File: config.mk
export PLATFORM = asap7
export DESIGN_NAME = adc_capture_buffer_flat
export DESIGN_NICKNAME = d
export VERILOG_FILES = /design/src/rtl/adc_capture_buffer_pkg.sv /design/src/rtl/adc_capture_buffer_if.sv /design/src/rtl/adc_capture_buffer_capture_ram.sv /design/src/rtl/adc_capture_buffer.sv /design/src/flat_wrapper.sv
export SDC_FILE = /design/constraint.sdc
export NUM_CORES = 2
export LEC_CHECK = 0
export ABC_AREA = 1
export BUFFER_PORTS_ARGS = -buffer_cell BUFx3_ASAP7_75t_R
export CORE_MARGIN = 0.5
export CORE_UTILIZATION = 25
export CORNER = TC
export DETAILED_ROUTE_END_ITERATION = 16
export SYNTH_ARGS = -nofsm -noshare
export SYNTH_HDL_FRONTEND = slang
export SYNTH_SLANG_ARGS = --single-unit
File: constraint.sdc
# times in ps, capacitances in fF
create_clock -name clk -period 1550 [get_ports clk]
set_clock_uncertainty 10 [all_clocks]
set_input_delay 155 -clock clk [delete_from_list [all_inputs] [get_ports clk]]
set_output_delay 155 -clock clk [all_outputs]
set_load 1 [all_outputs]
File: src/rtl/adc_capture_buffer_pkg.sv
`default_nettype none
// ---------------------------------------------------------------------------
// adc_capture_buffer_pkg : capture state encodings and default sizes
// Revision 1.0
// ---------------------------------------------------------------------------
package adc_capture_buffer_pkg;

  localparam int DW_DEFAULT       = 8;
  localparam int AW_DEFAULT       = 8;
  localparam int PRE_TRIG_DEFAULT = 32;

  typedef enum logic [2:0] {
    CAP_IDLE  = 3'd0,
    CAP_PRE   = 3'd1,
    CAP_ARMED = 3'd2,
    CAP_POST  = 3'd3,
    CAP_DONE  = 3'd4
  } cap_state_t;

endpackage
`default_nettype wire

File: src/rtl/adc_capture_buffer_if.sv
`default_nettype none
// ---------------------------------------------------------------------------
// adc_capture_buffer_if : ADC sample, trigger control and readout signals
// Revision 1.0
// ---------------------------------------------------------------------------
interface adc_capture_buffer_if
  import adc_capture_buffer_pkg::*;
#(
  parameter int DW = DW_DEFAULT
);
  logic          adc_clk;
  logic [DW-1:0] adc_data;
  logic          arm;
  logic [DW-1:0] trig_level;
  logic          trig_fall;
  logic          rd_next;
  logic [DW-1:0] txd_data;
  logic          busy;
  logic          ready;

  modport slave (
    input  adc_clk, adc_data, arm, trig_level, trig_fall, rd_next,
    output txd_data, busy, ready
  );

  modport master (
    output adc_clk, adc_data, arm, trig_level, trig_fall, rd_next,
    input  txd_data, busy, ready
  );
endinterface
`default_nettype wire

File: src/rtl/adc_capture_buffer_capture_ram.sv
`default_nettype none
// ---------------------------------------------------------------------------
// capture_ram : simple dual-port sample RAM, one write port, registered read
// Revision 1.0
// ---------------------------------------------------------------------------
module capture_ram #(
  parameter int DW = 8,
  parameter int AW = 8
) (
  input  logic          clk,
  input  logic          we,
  input  logic [AW-1:0] waddr,
  input  logic [DW-1:0] wdata,
  input  logic [AW-1:0] raddr,
  output logic [DW-1:0] rdata
);
  localparam int DEPTH = 1 << AW;

  // No reset on the array or read register so the tools can map it to block RAM
  logic [DW-1:0] mem [DEPTH];

  always_ff @(posedge clk) begin
    if (we) begin
      mem[waddr] <= wdata;
    end
  end

  always_ff @(posedge clk) begin
    rdata <= mem[raddr];
  end
endmodule
`default_nettype wire

File: src/rtl/adc_capture_buffer.sv
`default_nettype none
// ---------------------------------------------------------------------------
// adc_capture_buffer : triggered ADC recorder with pre-trigger history and
//                      byte-wise readout of the frozen record
// Revision 1.0
// ---------------------------------------------------------------------------
module adc_capture_buffer
  import adc_capture_buffer_pkg::*;
#(
  parameter int DW       = DW_DEFAULT,
  parameter int AW       = AW_DEFAULT,
  parameter int PRE_TRIG = PRE_TRIG_DEFAULT
) (
  input  logic                clk,
  input  logic                resetn,
  adc_capture_buffer_if.slave bus
);
  localparam int            DEPTH    = 1 << AW;
  localparam int            POST_LEN = DEPTH - PRE_TRIG;
  localparam logic [AW-1:0] PRE_END  = AW'(PRE_TRIG);
  localparam logic [AW:0]   POST_END = (AW+1)'(POST_LEN);
  localparam logic [AW-1:0] RD_END   = {AW{1'b1}};

  cap_state_t    state;
  logic          sync1;
  logic          sync2;
  logic [DW-1:0] data_q;
  logic [DW-1:0] prev;
  logic          prev_valid;
  logic [AW-1:0] wp;
  logic [AW-1:0] rp;
  logic [AW-1:0] trig_ptr;
  logic [AW-1:0] pre_cnt;
  logic [AW:0]   post_cnt;
  logic [AW-1:0] rd_cnt;
  logic          busy_q;
  logic          ready_q;
  logic [DW-1:0] txd_q;

  logic          s_edge;
  logic [DW-1:0] cur;
  logic          rise_hit;
  logic          fall_hit;
  logic          hit;
  logic          pre_done;
  logic          hunting;
  logic          recording;
  logic          take;
  logic          done_go;
  logic [AW-1:0] trig_base;
  logic [AW-1:0] rp_nxt;
  logic [DW-1:0] rd_data;

  assign s_edge    = sync1 & ~sync2;
  assign cur       = data_q;
  assign rise_hit  = (prev < bus.trig_level) && (cur >= bus.trig_level);
  assign fall_hit  = (prev > bus.trig_level) && (cur <= bus.trig_level);
  assign hit       = prev_valid && (bus.trig_fall ? fall_hit : rise_hit);
  assign pre_done  = (pre_cnt == PRE_END);
  assign hunting   = (state == CAP_ARMED) || ((state == CAP_PRE) && pre_done);
  assign recording = (state == CAP_PRE) || (state == CAP_ARMED) || (state == CAP_POST);
  // A sample coinciding with arm belongs to neither the old nor the new capture
  assign take      = s_edge && recording && !bus.arm;

  // A one-sample post window finishes on the trigger sample itself
  assign done_go = take &&
                   ((hunting && hit && (POST_END == (AW+1)'(1))) ||
                    ((state == CAP_POST) && ((post_cnt + 1'b1) == POST_END)));
  assign trig_base = (state == CAP_POST) ? trig_ptr : wp;

  // The RAM is addressed with the next read pointer so the byte is ready one clock later
  always_comb begin
    rp_nxt = rp;
    if (done_go) begin
      rp_nxt = trig_base - PRE_END;
    end else if ((state == CAP_DONE) && bus.rd_next && !bus.arm) begin
      rp_nxt = rp + 1'b1;
    end
  end

  capture_ram #(
    .DW (DW),
    .AW (AW)
  ) u_ram (
    .clk   (clk),
    .we    (take),
    .waddr (wp),
    .wdata (cur),
    .raddr (rp_nxt),
    .rdata (rd_data)
  );

  always_ff @(posedge clk or negedge resetn) begin
    if (!resetn) begin
      state      <= CAP_IDLE;
      sync1      <= 1'b0;
      sync2      <= 1'b0;
      data_q     <= '0;
      prev       <= '0;
      prev_valid <= 1'b0;
      wp         <= '0;
      rp         <= '0;
      trig_ptr   <= '0;
      pre_cnt    <= '0;
      post_cnt   <= '0;
      rd_cnt     <= '0;
      busy_q     <= 1'b0;
      ready_q    <= 1'b0;
      txd_q      <= '0;
    end else begin
      sync1  <= bus.adc_clk;
      sync2  <= sync1;
      data_q <= bus.adc_data;
      rp     <= rp_nxt;

      if (state == CAP_DONE) begin
        txd_q <= rd_data;
      end

      if (bus.arm) begin
        state      <= CAP_PRE;
        busy_q     <= 1'b1;
        ready_q    <= 1'b0;
        pre_cnt    <= '0;
        post_cnt   <= '0;
        rd_cnt     <= '0;
        prev_valid <= 1'b0;
      end else begin
        if (take) begin
          wp         <= wp + 1'b1;
          prev       <= cur;
          prev_valid <= 1'b1;
        end

        case (state)
          CAP_PRE, CAP_ARMED: begin
            if (hunting) begin
              state <= CAP_ARMED;
              if (take && hit) begin
                trig_ptr <= wp;
                post_cnt <= (AW+1)'(1);
                state    <= CAP_POST;
              end
            end else if (take) begin
              pre_cnt <= pre_cnt + 1'b1;
            end
          end
          CAP_POST: begin
            if (take) begin
              post_cnt <= post_cnt + 1'b1;
            end
          end
          CAP_DONE: begin
            if (bus.rd_next) begin
              rd_cnt <= rd_cnt + 1'b1;
              if (rd_cnt == RD_END) begin
                state   <= CAP_IDLE;
                ready_q <= 1'b0;
              end
            end
          end
          default: ;
        endcase

        if (done_go) begin
          state   <= CAP_DONE;
          busy_q  <= 1'b0;
          ready_q <= 1'b1;
          rd_cnt  <= '0;
        end
      end
    end
  end

  assign bus.txd_data = txd_q;
  assign bus.busy     = busy_q;
  assign bus.ready    = ready_q;
endmodule
`default_nettype wire
File: src/flat_wrapper.sv
// flat-port wrapper written by rule: the top's interface ports become plain ports
module adc_capture_buffer_flat import adc_capture_buffer_pkg::*;
#(
  parameter int DW       = DW_DEFAULT,
  parameter int AW       = AW_DEFAULT,
  parameter int PRE_TRIG = PRE_TRIG_DEFAULT
)
  (clk, resetn, bus_adc_clk, bus_adc_data, bus_arm, bus_trig_level, bus_trig_fall, bus_rd_next, bus_txd_data, bus_busy, bus_ready);
  adc_capture_buffer_if #(.DW(DW)) bus_i ();
  input  logic clk;
  input  logic resetn;
  input wire logic [$bits(bus_i.adc_clk)-1:0] bus_adc_clk;
  input wire logic [$bits(bus_i.adc_data)-1:0] bus_adc_data;
  input wire logic [$bits(bus_i.arm)-1:0] bus_arm;
  input wire logic [$bits(bus_i.trig_level)-1:0] bus_trig_level;
  input wire logic [$bits(bus_i.trig_fall)-1:0] bus_trig_fall;
  input wire logic [$bits(bus_i.rd_next)-1:0] bus_rd_next;
  output wire logic [$bits(bus_i.txd_data)-1:0] bus_txd_data;
  output wire logic [$bits(bus_i.busy)-1:0] bus_busy;
  output wire logic [$bits(bus_i.ready)-1:0] bus_ready;
  assign bus_i.adc_clk = bus_adc_clk;
  assign bus_i.adc_data = bus_adc_data;
  assign bus_i.arm = bus_arm;
  assign bus_i.trig_level = bus_trig_level;
  assign bus_i.trig_fall = bus_trig_fall;
  assign bus_i.rd_next = bus_rd_next;
  assign bus_txd_data = bus_i.txd_data;
  assign bus_busy = bus_i.busy;
  assign bus_ready = bus_i.ready;
  adc_capture_buffer #(.DW(DW), .AW(AW), .PRE_TRIG(PRE_TRIG)) u_core (.clk(clk), .resetn(resetn), .bus(bus_i));
endmodule
File: asap7_excerpts/config.mk
# Some lines of asap7/config.mk
# A value set with ?= is a default, which the design's own settings replace.
export DONT_USE_CELLS          = *x1p*_ASAP7* *xp*_ASAP7*
export DONT_USE_CELLS          += SDF* ICG*
export PLACE_DENSITY ?= 0.60
export MIN_ROUTING_LAYER       ?= M2
export MIN_CLK_ROUTING_LAYER   ?= M4
export MAX_ROUTING_LAYER       ?= M7
File: asap7_excerpts/tech.lef
# Some lines of asap7/lef/asap7_tech_1x_201209.lef
LAYER M1
  TYPE ROUTING ;
  DIRECTION VERTICAL ;
  PITCH 0.036 ;
  WIDTH 0.018 ;
END M1
LAYER M2
  TYPE ROUTING ;
  DIRECTION HORIZONTAL ;
  WIDTH 0.018 ;
  PITCH 0.045 0.036 ;
END M2
LAYER M3
  TYPE ROUTING ;
  DIRECTION VERTICAL ;
  PITCH 0.036 ;
  WIDTH 0.018 ;
END M3
LAYER M4
  TYPE ROUTING ;
  DIRECTION HORIZONTAL ;
  PITCH 0.048 ;
  WIDTH 0.024 ;
END M4
LAYER M5
  TYPE ROUTING ;
  DIRECTION VERTICAL ;
  PITCH 0.048 ;
  WIDTH 0.024 ;
END M5
LAYER M6
  TYPE ROUTING ;
  DIRECTION HORIZONTAL ;
  PITCH 0.064 ;
  WIDTH 0.032 ;
END M6
LAYER M7
  TYPE ROUTING ;
  DIRECTION VERTICAL ;
  PITCH 0.064 ;
  WIDTH 0.032 ;
  TYPE ROUTING ;
  DIRECTION VERTICAL ;
END M7
# Some lines of asap7/lef/asap7sc7p5t_28_R_1x_220121a.lef
SITE asap7sc7p5t
  CLASS CORE ;
  SIZE 0.054 BY 0.270 ;
END asap7sc7p5t
File: asap7_excerpts/setRC.tcl
# Some lines of asap7/setRC.tcl
# Resistance in kohm and capacitance in fF, per um of wire. Final timing uses extracted values instead.
set_layer_rc -layer M2 -resistance 4.62311E-02 -capacitance 1.84542E-01
set_layer_rc -layer M3 -resistance 3.63251E-02 -capacitance 1.53955E-01
set_layer_rc -layer M4 -resistance 2.03083E-02 -capacitance 1.89434E-01
set_layer_rc -layer M5 -resistance 1.93005E-02 -capacitance 1.71593E-01
set_layer_rc -layer M6 -resistance 1.18619E-02 -capacitance 1.76146E-01
set_layer_rc -layer M7 -resistance 1.25311E-02 -capacitance 1.47030E-01
set_wire_rc -signal -resistance 3.23151E-02 -capacitance 1.73323E-01
set_wire_rc -clock -resistance 5.13971E-02 -capacitance 1.44549E-01
File: asap7_excerpts/cells.lib
/* An excerpt, not the whole library; the values are those that the flow read. Cells: for some kinds
   of gate, the type with the most total area after synthesis. Some cells of the worst setup path
   after synthesis are included. Some of that path's arcs have their delay table, with only the
   index points near the path's slews and loads. Where several tables fit an arc's edges, the
   slowest sets its delay; tables that set no delay on this path are left out. All files have the
   units and conditions of the first. Other cells, attributes and tables are omitted. */
/* asap7/lib/NLDM/asap7sc7p5t_AO_RVT_TT_nldm_211120.lib.gz */
library (asap7sc7p5t_AO_RVT_TT_nldm_211120) {
  delay_model : table_lookup;
  capacitive_load_unit (1,ff);
  leakage_power_unit : "1pW";
  time_unit : "1ps";
  voltage_unit : "1V";
  nom_temperature : 25;
  nom_voltage : 0.7;
  operating_conditions (PVT_0P7V_25C) {
    process : 1;
    temperature : 25;
    voltage : 0.7;
  }
  lu_table_template (delay_template_7x7_x1) {
    variable_1 : input_net_transition;
    variable_2 : total_output_net_capacitance;
  }
  cell (AOI21x1_ASAP7_75t_R) {
    area : 0.11664;
    pin (Y) {
      direction : output;
      function : "(!A1 * !B) + (!A2 * !B)";
      max_capacitance : 23.04;
      timing () {
        related_pin : "A2";
        timing_sense : negative_unate;
        timing_type : combinational;
        cell_rise (delay_template_7x7_x1) {
          index_1 ("10, 20, 40");
          index_2 ("0.36, 0.72, 1.44, 2.88");
          values ( \
            "10.205, 11.6247, 14.4887, 20.0967", \
            "12.4691, 14.1163, 17.1697, 22.8172", \
            "15.6743, 17.6764, 21.3561, 27.8388" \
          );
        }
      }
      timing () {
        related_pin : "B";
        timing_sense : negative_unate;
        timing_type : combinational;
        when : "(A1 * !A2)";
        cell_rise (delay_template_7x7_x1) {
          index_1 ("10, 20, 40");
          index_2 ("0.72, 1.44");
          values ( \
            "11.7541, 14.7002", \
            "14.8806, 17.9231", \
            "19.17, 23.2923" \
          );
        }
      }
    }
    pin (A1) {
      direction : input;
      capacitance : 1.11252;
      rise_capacitance : 1.09883;
      fall_capacitance : 1.11252;
    }
    pin (A2) {
      direction : input;
      capacitance : 0.963289;
      rise_capacitance : 0.963289;
      fall_capacitance : 0.962465;
    }
    pin (B) {
      direction : input;
      capacitance : 1.13437;
      rise_capacitance : 1.13437;
      fall_capacitance : 1.1324;
    }
  }
}
/* asap7/lib/NLDM/asap7sc7p5t_INVBUF_RVT_TT_nldm_220122.lib.gz */
library (asap7sc7p5t_INVBUF_RVT_TT_nldm_211120) {
  lu_table_template (delay_template_7x7_x1) {
    variable_1 : input_net_transition;
    variable_2 : total_output_net_capacitance;
  }
  cell (BUFx2_ASAP7_75t_R) {
    area : 0.0729;
    pin (Y) {
      direction : output;
      function : "A";
      max_capacitance : 92.16;
      timing () {
        related_pin : "A";
        timing_sense : positive_unate;
        timing_type : combinational;
        cell_rise (delay_template_7x7_x1) {
          index_1 ("5, 10");
          index_2 ("5.76, 11.52, 23.04");
          values ( \
            "26.5415, 38.1179, 60.9729", \
            "28.3809, 39.8884, 62.7182" \
          );
        }
      }
    }
    pin (A) {
      direction : input;
      capacitance : 0.534279;
      rise_capacitance : 0.534279;
      fall_capacitance : 0.53423;
    }
  }
  cell (INVx2_ASAP7_75t_R) {
    area : 0.05832;
    pin (Y) {
      direction : output;
      function : "!A";
      max_capacitance : 92.16;
      timing () {
        related_pin : "A";
        timing_sense : negative_unate;
        timing_type : combinational;
        cell_fall (delay_template_7x7_x1) {
          index_1 ("20, 40, 80");
          index_2 ("1.44, 2.88, 5.76");
          values ( \
            "9.59509, 12.9774, 18.1067", \
            "12.5998, 17.2747, 24.2315", \
            "16.4394, 22.9061, 32.6405" \
          );
        }
      }
    }
    pin (A) {
      direction : input;
      capacitance : 1.19281;
      rise_capacitance : 1.19281;
      fall_capacitance : 1.19161;
    }
  }
}
/* asap7/lib/NLDM/asap7sc7p5t_OA_RVT_TT_nldm_211120.lib.gz */
library (asap7sc7p5t_OA_RVT_TT_nldm_211120) {
  lu_table_template (delay_template_7x7_x1) {
    variable_1 : input_net_transition;
    variable_2 : total_output_net_capacitance;
  }
  cell (OA21x2_ASAP7_75t_R) {
    area : 0.10206;
    leakage_power () {
      value : 177.822;
    }
    pin (Y) {
      direction : output;
      function : "(A1 * B) + (A2 * B)";
      max_capacitance : 92.16;
    }
    pin (A1) {
      direction : input;
      capacitance : 0.554684;
      rise_capacitance : 0.547145;
      fall_capacitance : 0.554684;
    }
    pin (A2) {
      direction : input;
      capacitance : 0.584891;
      rise_capacitance : 0.583924;
      fall_capacitance : 0.584891;
    }
    pin (B) {
      direction : input;
      capacitance : 0.572654;
      rise_capacitance : 0.572654;
      fall_capacitance : 0.565111;
    }
  }
  cell (OAI21x1_ASAP7_75t_R) {
    area : 0.11664;
    pin (Y) {
      direction : output;
      function : "(!A1 * !A2) + (!B)";
      max_capacitance : 46.08;
      timing () {
        related_pin : "A2";
        timing_sense : negative_unate;
        timing_type : combinational;
        cell_fall (delay_template_7x7_x1) {
          index_1 ("20, 40, 80");
          index_2 ("0.72, 1.44, 2.88");
          values ( \
            "11.1191, 13.4981, 17.8524", \
            "14.0621, 16.9359, 21.9755", \
            "17.9028, 21.7487, 28.0838" \
          );
        }
      }
    }
    pin (A1) {
      direction : input;
      capacitance : 1.1124;
      rise_capacitance : 1.1124;
      fall_capacitance : 1.09705;
    }
    pin (A2) {
      direction : input;
      capacitance : 0.952497;
      rise_capacitance : 0.952497;
      fall_capacitance : 0.952422;
    }
    pin (B) {
      direction : input;
      capacitance : 1.25069;
      rise_capacitance : 1.24855;
      fall_capacitance : 1.25069;
    }
  }
}
/* asap7/lib/NLDM/asap7sc7p5t_SEQ_RVT_TT_nldm_220123.lib */
library (asap7sc7p5t_SEQ_RVT_TT_nldm_220123) {
  cell (DFFHQNx1_ASAP7_75t_R) {
    area : 0.2916;
    leakage_power () {
      value : 229.737;
    }
    pin (QN) {
      direction : output;
      function : "IQN";
      max_capacitance : 46.08;
    }
    pin (CLK) {
      direction : input;
      capacitance : 0.474736;
      rise_capacitance : 0.474467;
      fall_capacitance : 0.474736;
    }
    pin (D) {
      direction : input;
      capacitance : 0.558822;
      rise_capacitance : 0.558822;
      fall_capacitance : 0.555706;
    }
    ff (IQN,IQNN) {
      clocked_on : "CLK";
      next_state : "!D";
    }
  }
}
/* asap7/lib/NLDM/asap7sc7p5t_SIMPLE_RVT_TT_nldm_211120.lib.gz */
library (asap7sc7p5t_SIMPLE_RVT_TT_nldm_211120) {
  lu_table_template (delay_template_7x7_x1) {
    variable_1 : input_net_transition;
    variable_2 : total_output_net_capacitance;
  }
  cell (NAND2x1_ASAP7_75t_R) {
    area : 0.08748;
    leakage_power () {
      value : 91.2355;
    }
    pin (Y) {
      direction : output;
      function : "(!A) + (!B)";
      max_capacitance : 46.08;
    }
    pin (A) {
      direction : input;
      capacitance : 0.990183;
      rise_capacitance : 0.990183;
      fall_capacitance : 0.953971;
    }
    pin (B) {
      direction : input;
      capacitance : 0.990331;
      rise_capacitance : 0.988843;
      fall_capacitance : 0.990331;
    }
  }
  cell (NAND3x2_ASAP7_75t_R) {
    area : 0.2916;
    pin (Y) {
      direction : output;
      function : "(!A) + (!B) + (!C)";
      max_capacitance : 92.16;
      timing () {
        related_pin : "B";
        timing_sense : negative_unate;
        timing_type : combinational;
        cell_rise (delay_template_7x7_x1) {
          index_1 ("20, 40");
          index_2 ("1.44, 2.88, 5.76, 11.52");
          values ( \
            "17.7702, 20.8976, 26.8154, 38.4774", \
            "23.8288, 27.7696, 34.2778, 45.954" \
          );
        }
      }
    }
    pin (A) {
      direction : input;
      capacitance : 2.64384;
      rise_capacitance : 2.63564;
      fall_capacitance : 2.64384;
    }
    pin (B) {
      direction : input;
      capacitance : 2.58437;
      rise_capacitance : 2.58437;
      fall_capacitance : 2.48256;
    }
    pin (C) {
      direction : input;
      capacitance : 2.38467;
      rise_capacitance : 2.38467;
      fall_capacitance : 2.26772;
    }
  }
  cell (NOR2x1_ASAP7_75t_R) {
    area : 0.08748;
    leakage_power () {
      value : 82.0628;
    }
    pin (Y) {
      direction : output;
      function : "(!A * !B)";
      max_capacitance : 46.08;
    }
    pin (A) {
      direction : input;
      capacitance : 1.00136;
      rise_capacitance : 0.963743;
      fall_capacitance : 1.00136;
    }
    pin (B) {
      direction : input;
      capacitance : 1.01718;
      rise_capacitance : 1.01718;
      fall_capacitance : 1.01471;
    }
  }
  cell (NOR2x2_ASAP7_75t_R) {
    area : 0.1458;
    pin (Y) {
      direction : output;
      function : "(!A * !B)";
      max_capacitance : 92.16;
      timing () {
        related_pin : "A";
        timing_sense : negative_unate;
        timing_type : combinational;
        cell_fall (delay_template_7x7_x1) {
          index_1 ("20, 40");
          index_2 ("2.88, 5.76");
          values ( \
            "16.426, 21.2654", \
            "21.9103, 27.9938" \
          );
        }
      }
    }
    pin (A) {
      direction : input;
      capacitance : 1.93079;
      rise_capacitance : 1.86264;
      fall_capacitance : 1.93079;
    }
    pin (B) {
      direction : input;
      capacitance : 2.05083;
      rise_capacitance : 2.05083;
      fall_capacitance : 2.04352;
    }
  }
}
# Word-level counts from Yosys, hierarchy flattened
# Memory sizes are Yosys's and may differ from the RTL's. A register that Yosys moved wholly into a read port is not among the register bits.
# Index checks and enable logic that the tools add are counted.
# op_classes
add_sub_neg	6
n_lt_le_gt_ge	4
n_eq_ne	14
mux	35
bitwise	3
n_reduce_logical	31
# ops
operator	count
8-bit two-way mux	11
9-bit two-way mux	4
8-bit by 1-bit adder with 8-bit output (second input constant)	4
9-bit case mux with 2 select lines	1
3-bit two-way mux	5
1-bit two-way mux	13
4-bit AND reduction	3
3-bit nonzero test	4
1-bit logical AND	11
9-bit by 1-bit adder with 9-bit output (second input constant)	1
9-bit by 8-bit == test with 1-bit output (second input constant)	1
3-bit by 2-bit inequality test with 1-bit output (second input constant)	3
8-bit by 6-bit == test with 1-bit output (second input constant)	1
8-bit == test (second input constant)	1
8-bit greater-or-equal comparator	1
8-bit greater-than comparator	1
8-bit <= comparator	1
8-bit < comparator	1
4-bit by 3-bit inequality test with 1-bit output (second input constant)	2
8-bit by 6-bit subtractor with 8-bit output (second input constant)	1
3-bit by 2-bit == test with 1-bit output (second input constant)	2
3-bit case mux with 2 select lines	1
3-bit AND reduction	2
2-bit nonzero test	3
other kinds (11)	15
# word_totals
register_bits	81
ramBits	2048
input_bits	22
output_inout_bits	10
wordCells	109
mem_count	1
# mem_list
memory	words	width	read_ports	rd_clocked_by_memory_dff	wr	line	source
u_core.u_ram.mem	256	8	1	1	1	adc_capture_buffer_capture_ram.sv:20	logic [DW-1:0] mem [DEPTH];

# Logic depth before layout (Yosys ltp)
# logic_depth
ltp_word	11
mapped_depth	21
mapped_depth_nobuf	18

# Modules after synthesis
# From an unflattened synthesis, not the netlist that was laid out.
# hier_totals
cells_unflattened	12595
hier_area_um2	1588.418
# modules_own_cells
module	n_inst	cells_each	area_each_um2	seq_area_each_um2
capture_ram	1	12039	1512.019	599.530
adc_capture_buffer	1	556	76.399	30.705

# Worst setup path after synthesis
# Ideal clock, no wire load.
# synth_timing
path_type	input to register
startpoint	in bus_arm
endpoint	reg u_core.u_ram.rdata[0] (read register of u_core.u_ram.mem)
setup_time_ps	20.7
arrival_time_ps	566.7
t_required_ps	1519.3
slack_ps	952.7
stages	21
n_path_buf	5
cell_sequence	BUFx2 -> INVx2 -> NAND3x2 -> INVx2 -> NAND2x2 -> NOR2x2 -> AOI21x1 -> BUFx3 -> NOR2x2 -> BUFx3 -> BUFx4f -> BUFx3 -> AOI21x1 -> OAI21x1 -> AOI21x1 -> OAI21x1 -> AOI21x1 -> OAI21x1 -> AOI21x1 -> OAI21x1 -> NAND2x1
# synth_via
elab_chain_len	4
word_cells_on_any_way	6
cone_classes	mux (2); reduce/logical (4)
# synth_rtl
item	line	source
start, declared	flat_wrapper.sv:14	input wire logic [$bits(bus_i.arm)-1:0] bus_arm;
1-bit logical NOT *	adc_capture_buffer.sv:63, adc_capture_buffer.sv:76	
1-bit logical AND (on tied branches)	adc_capture_buffer.sv:76, adc_capture_buffer.sv:63	
8-bit two-way mux / 1-bit logical AND (equally long branches)	adc_capture_buffer.sv:76, adc_capture_buffer.sv:66	
8-bit two-way mux *	adc_capture_buffer.sv:74	if (done_go) begin
end, declared	adc_capture_buffer_capture_ram.sv:15	output logic [DW-1:0] rdata
# Mark *: on every way between the ends. The rest lies on a longest branch, timed or not.
# A chain may end at the register's enable or synchronous reset.

# Final worst setup path
# layout_timing
startpoint	reg u_core.state[2]
endpoint	reg u_core.u_ram.rdata[4] (read register of u_core.u_ram.mem)
# layout_via
elab_chain_len	7
word_cells_on_any_way	16
cone_classes	add/sub (1); eq/ne (4); mux (3); reduce/logical (8)
# layout_rtl
item	line	source
start, declared	adc_capture_buffer.sv:24	cap_state_t state;
start signal, assigned	adc_capture_buffer.sv:95	state <= CAP_IDLE;
start signal, assigned	adc_capture_buffer.sv:121	state <= CAP_PRE;
start signal, assigned	adc_capture_buffer.sv:138	state <= CAP_ARMED;
parallel branches: the longest is 6 deep, another holds 8-bit by 6-bit subtractor with 8-bit output	n/a	
8-bit two-way mux *	adc_capture_buffer.sv:74	
# Mark *: on every way between the ends.

# The excerpt's cells in the synthesized netlist
# synth_cell_usage
cell_type	count	total_area_um2
DFFHQNx1	2056	599.530
NAND2x1	2343	204.966
OA21x2	1470	150.028
NOR2x1	1454	127.196
OAI21x1	1006	117.340
AOI21x1	979	114.191
BUFx2	882	64.298
NOR2x2	7	1.021
INVx2	6	0.350
NAND3x2	1	0.292
other types (31)	2353	208.363
total	12557	1587.572

# Cell delays on the worst setup path before layout
# Ideal clock, no wire load.
# synth_path_start
path_type	input to register
port_arrival_ps	155.0
# synth_path_arcs
cell_type	arc	edge_in_out	input_transition_ps	output_load_fF	arc_delay_ps	out_arrival_ps
BUFx2	A->Y	rise->rise	0.0	8.57	30.4	185.4
INVx2	A->Y	rise->fall	41.0	4.22	20.7	206.1
NAND3x2	B->Y	fall->rise	23.2	4.84	26.1	232.1
INVx2	A->Y	rise->fall	36.3	4.61	20.4	252.6
NAND2x2	A->Y	fall->rise	23.2	3.37	20.7	273.3
NOR2x2	B->Y	rise->fall	24.1	3.55	17.2	290.5
AOI21x1	A2->Y	fall->rise	22.8	0.63	14.2	304.7
BUFx3	A->Y	rise->rise	15.5	9.61	30.7	335.5
NOR2x2	A->Y	rise->fall	32.1	3.30	20.6	356.0
BUFx3	A->Y	fall->fall	22.7	6.00	29.1	385.1
BUFx4f	A->Y	fall->fall	18.2	5.98	25.5	410.6
BUFx3	A->Y	fall->fall	14.7	9.08	29.9	440.4
AOI21x1	B->Y	fall->rise	24.7	1.25	18.3	458.8
OAI21x1	B->Y	rise->fall	21.6	0.96	13.6	472.3
AOI21x1	A2->Y	fall->rise	15.3	0.95	13.9	486.2
OAI21x1	A2->Y	rise->fall	23.3	0.96	12.4	498.7
AOI21x1	A2->Y	fall->rise	21.1	0.95	15.3	514.0
OAI21x1	A2->Y	rise->fall	20.4	0.96	12.0	526.0
AOI21x1	A2->Y	fall->rise	18.5	0.95	14.7	540.7
OAI21x1	A2->Y	rise->fall	20.5	0.99	12.1	552.8
NAND2x1	B->Y	fall->rise	26.5	0.56	13.9	566.7
# synth_capture
arrival_time_ps	566.7
t_required_ps	1519.3
slack_ps	952.7

==> impl_metrics.ini <==
[finish]
area_growth_syn_to_layout_pct = 3.075
drive_above_1_share_pct = 16.42
final_cells = 13060
diodes = 0
reg_top3 = u_core.u_ram.mem: 2048 flops, u_core.post_cnt: 9 flops
final_util_pct = 25.90
final_net_count = 11960
top_register = u_core.u_ram.mem
largest_reg_flops = 2048

[timing]
tns_ps = 0
max_freq_mhz = 1066
tightest_slew_ps = 327.3
final.min_clock_period_ps = 937.8
finalSetupViolCount = 0
fin_crit_sh_pct = 60.50
rsz0062_at_grt = no
hold_viol = 0
drv_slew = 30
max_slew_margin_pct = -2.286
layout_setup_ws_ps = 612.2

[synth]
synth_warnings = 1
seq_area_frac_synth_pct = 39.70
ys_async_sr_fraction_pct = 3.790
syn-instance-count = 12560
synth.avg_cell_area_um2 = 0.1264
synth_area_um2 = 1588
ys_seq_elements = 2137
synth.distinct_cells = 41
ys.flop_type = DFFHQNx1

[outcome]
violations = max-slew violations
status = finished with violations

[critical_path]
slowest_delay_ps = 99
cp_data_required_time_ps = 1666
r2r_slack_ps = 612
r2r.worst_path.cells = 19
worst-path-stages = 19
worstSetupStartpointType = flip-flop
crit_end = u_core.u_ram.rdata[4]
critPathMaxFanout = 91
r2r_end = u_core.u_ram.rdata[4]
startpoint = u_core.state[2]
r2r_start = u_core.state[2]
cp.arrival_ps = 1054
cpMostUsedCell = OAI21x1
cpMaxStageDelayCell = NAND2x2
path_buf_inv = 4
worstSetupPathType = reg2reg
endpoint_kind = flip-flop
path_cells = INVx2 -> NOR2x2 -> NAND3x2 -> NOR3x1 -> NAND3x1 -> NAND2x1 -> BUFx6f -> NAND2x2 -> BUFx6f -> BUFx10 -> NOR2x1 -> OAI21x1 -> AOI21x1 -> OAI21x1 -> AOI21x1 -> OAI21x1 -> AOI21x1 -> OAI21x1 -> NAND2x1
path_delay_family = simple AND/OR/NAND/NOR gates

[drt]
wl_m4_um = 3797
post_drt_wl_per_cell_um = 3.126
dr.pass1.iters = 7
viasPerCell = 8.233
m3_length_um = 19270
drc = 0
vias = 107600
drtIter0Drc = 1654
wl_um = 40840
wl_m2_um = 17160
drtAntennaViolNets = 0

[die]
die_w_um = 80.69
start_util_pct = 25.13
core_region_area_um2 = 6318
io_pins = 32
die_area_um2 = 6511
num_rows = 294
fp.dieH_um = 80.69

[clock_network]
cts_tree = done
cts.repair.resized = 0
cts_buffers = 121
root_buffer = BUFx16f
clockBufferDepth = 4
clk_latency_ps = 134
clkTransAtPathRegs_ps = 17
cts.sinks = 2137
htreeDepth = 3

[power]
powerDensity_nw_per_um2 = 2287
total_power_mw = 3.742
vdd_drop_max_v = 0.001965
leakagePower_nw = 1607

[grt]
grt_max_degree = 119
track_usage_pct = 7.268
grt_pass1_wl_um = 58260
grt_pass1_vias = 89840
overflow = 0

[place]
numPortBuffers = 31
gp_congestion = 0.5594
dp_cells = 12830
place_ws_ps = 582.1
hpwl_um = 24240

[run]
drv_cap = 0

[min_path]
min-delay-path-class = in2reg
-- worst register-to-register path: cells and delay by family, from the launching register on --
family | cells | stage delay, ps
flops | 1 | 81
compound gates | 7 | 184
buf+inv | 4 | 196
simple gates | 8 | 458
-- repair_timing --
action,CTS,global route
hold endpoints to repair,10,0
setup buffers,0,0
hold buffers,11,0
-- layout by cell type, fill, tap and decap left out, types with 16 or more instances in the layout --
cell type       n
OA21x2       1470
INVx3          16
INVx1         782
NAND2x1      2343
BUFx3         127
OAI21x1      1006
NOR3x1         19
DFFASRHQNx1    81
AOI211x1       39
BUFx10         30
TIEHIx1        81
NAND3x1        52
DFFHQNx1     2056
XOR2x2         19
AND3x1         75
BUFx4f         24
BUFx2          24
NOR2x1       1454
AND2x2         20
AO21x1       1046
BUFx6f         46
AOI21x1       979
BUFx24        133
-- final cells by class --
type                            count  area (um^2)
Fill cell                       26510         4682
Multi-Input combinational cell   8590        843.6
Sequential cell                  2137        630.2
Clock buffer                      187        64.57
Inverter                          799        35.65
Tap cell                         1032        30.09
Timing Repair Buffer              206        24.98
Clock inverter                     32        3.747
Tie cell                           81        3.543
-- how the worst min path moves through the flow --
stage | start | end | slack [ps] | cells past startpoint
2_1_floorplan | u_core.sync1 | u_core.sync2 | 38 | 1
3_3_place_gp | u_core.sync1 | u_core.sync2 | 40 | 1
3_5_place_dp | u_core.sync1 | u_core.sync2 | 42 | 1
4_1_cts | bus_adc_data[7] | u_core.cur[7] | 3 | 2
5_1_grt | bus_adc_data[7] | u_core.cur[7] | 17 | 2
6_report | bus_adc_data[7] | u_core.cur[7] | 30 | 2
-- per-layer routing --
layer | part of all wire (%) | global-route usage, % | up-vias
M6 | 0.0049 | 0 | 6
M1 | - | - | 39430
M7 | 0.0049 | 0 | -
M2 | 42 | 18.46 | 62420
M5 | 1.5 | 0.7973 | 8
M3 | 47 | 14.50 | 5369
M4 | 9.3 | 1.531 | 320
-- logic make-up after synthesis --
group / count (synthesis) / synth area share (%)
buffers and inverters: 1829 / 7.164
other: 1 / 0.002755
flip-flops: 2137 / 39.70
XOR/XNOR: 23 / 0.2324
AND/OR/NAND/NOR: 3995 / 22.40
AO/OA/AOI/OAI: 4572 / 30.50
-- through the flow --
step                      hold slack (ps)  area [um^2]
after floorplan                     38.10         1591
after global placement              40.18         1564
after global routing                16.50         1636
final                               29.54         1636
after detailed placement            41.69         1564
after CTS                           2.886         1633
-- power breakdown --
group          total [mW]  switching [mW]  internal (mW)
Combinational       0.412           0.257          0.154
Clock                1.55           0.619          0.935
Sequential           1.78          0.0516           1.72
Total                3.74           0.927           2.81
-- cell usage after synthesis (2+ instances only) --
cell         count  share of area [%]
NAND3x1         52               0.53
OR4x1            2              0.013
AO221x1          2              0.018
INVx1          792                2.2
NOR2x1        1454                8.0
DFFASRHQNx1     81                1.9
BUFx4           19               0.12
NOR2x2           7              0.064
AO21x1        1047                5.8
NAND2x2          5              0.046
OA211x2          5              0.037
AND3x1          75               0.41
AND2x2          20               0.11
AO22x1           8              0.066
NAND2x1       2343                 13
NOR3x1          19               0.19
XOR2x2          19               0.19
AOI22x1         13               0.12
BUFx4f          11              0.081
BUFx2          882                4.1
BUFx5           22               0.16
INVx2            6              0.022
AOI21x1        979                7.2
BUFx6f           3              0.028
XNOR2x2          4              0.040
AOI211x1        39               0.43
OR3x1           13              0.072
OA21x2        1470                9.5
DFFHQNx1      2056                 38
BUFx3           93               0.51
OAI21x1       1006                7.4
Power figures use the tool's default switching activity.
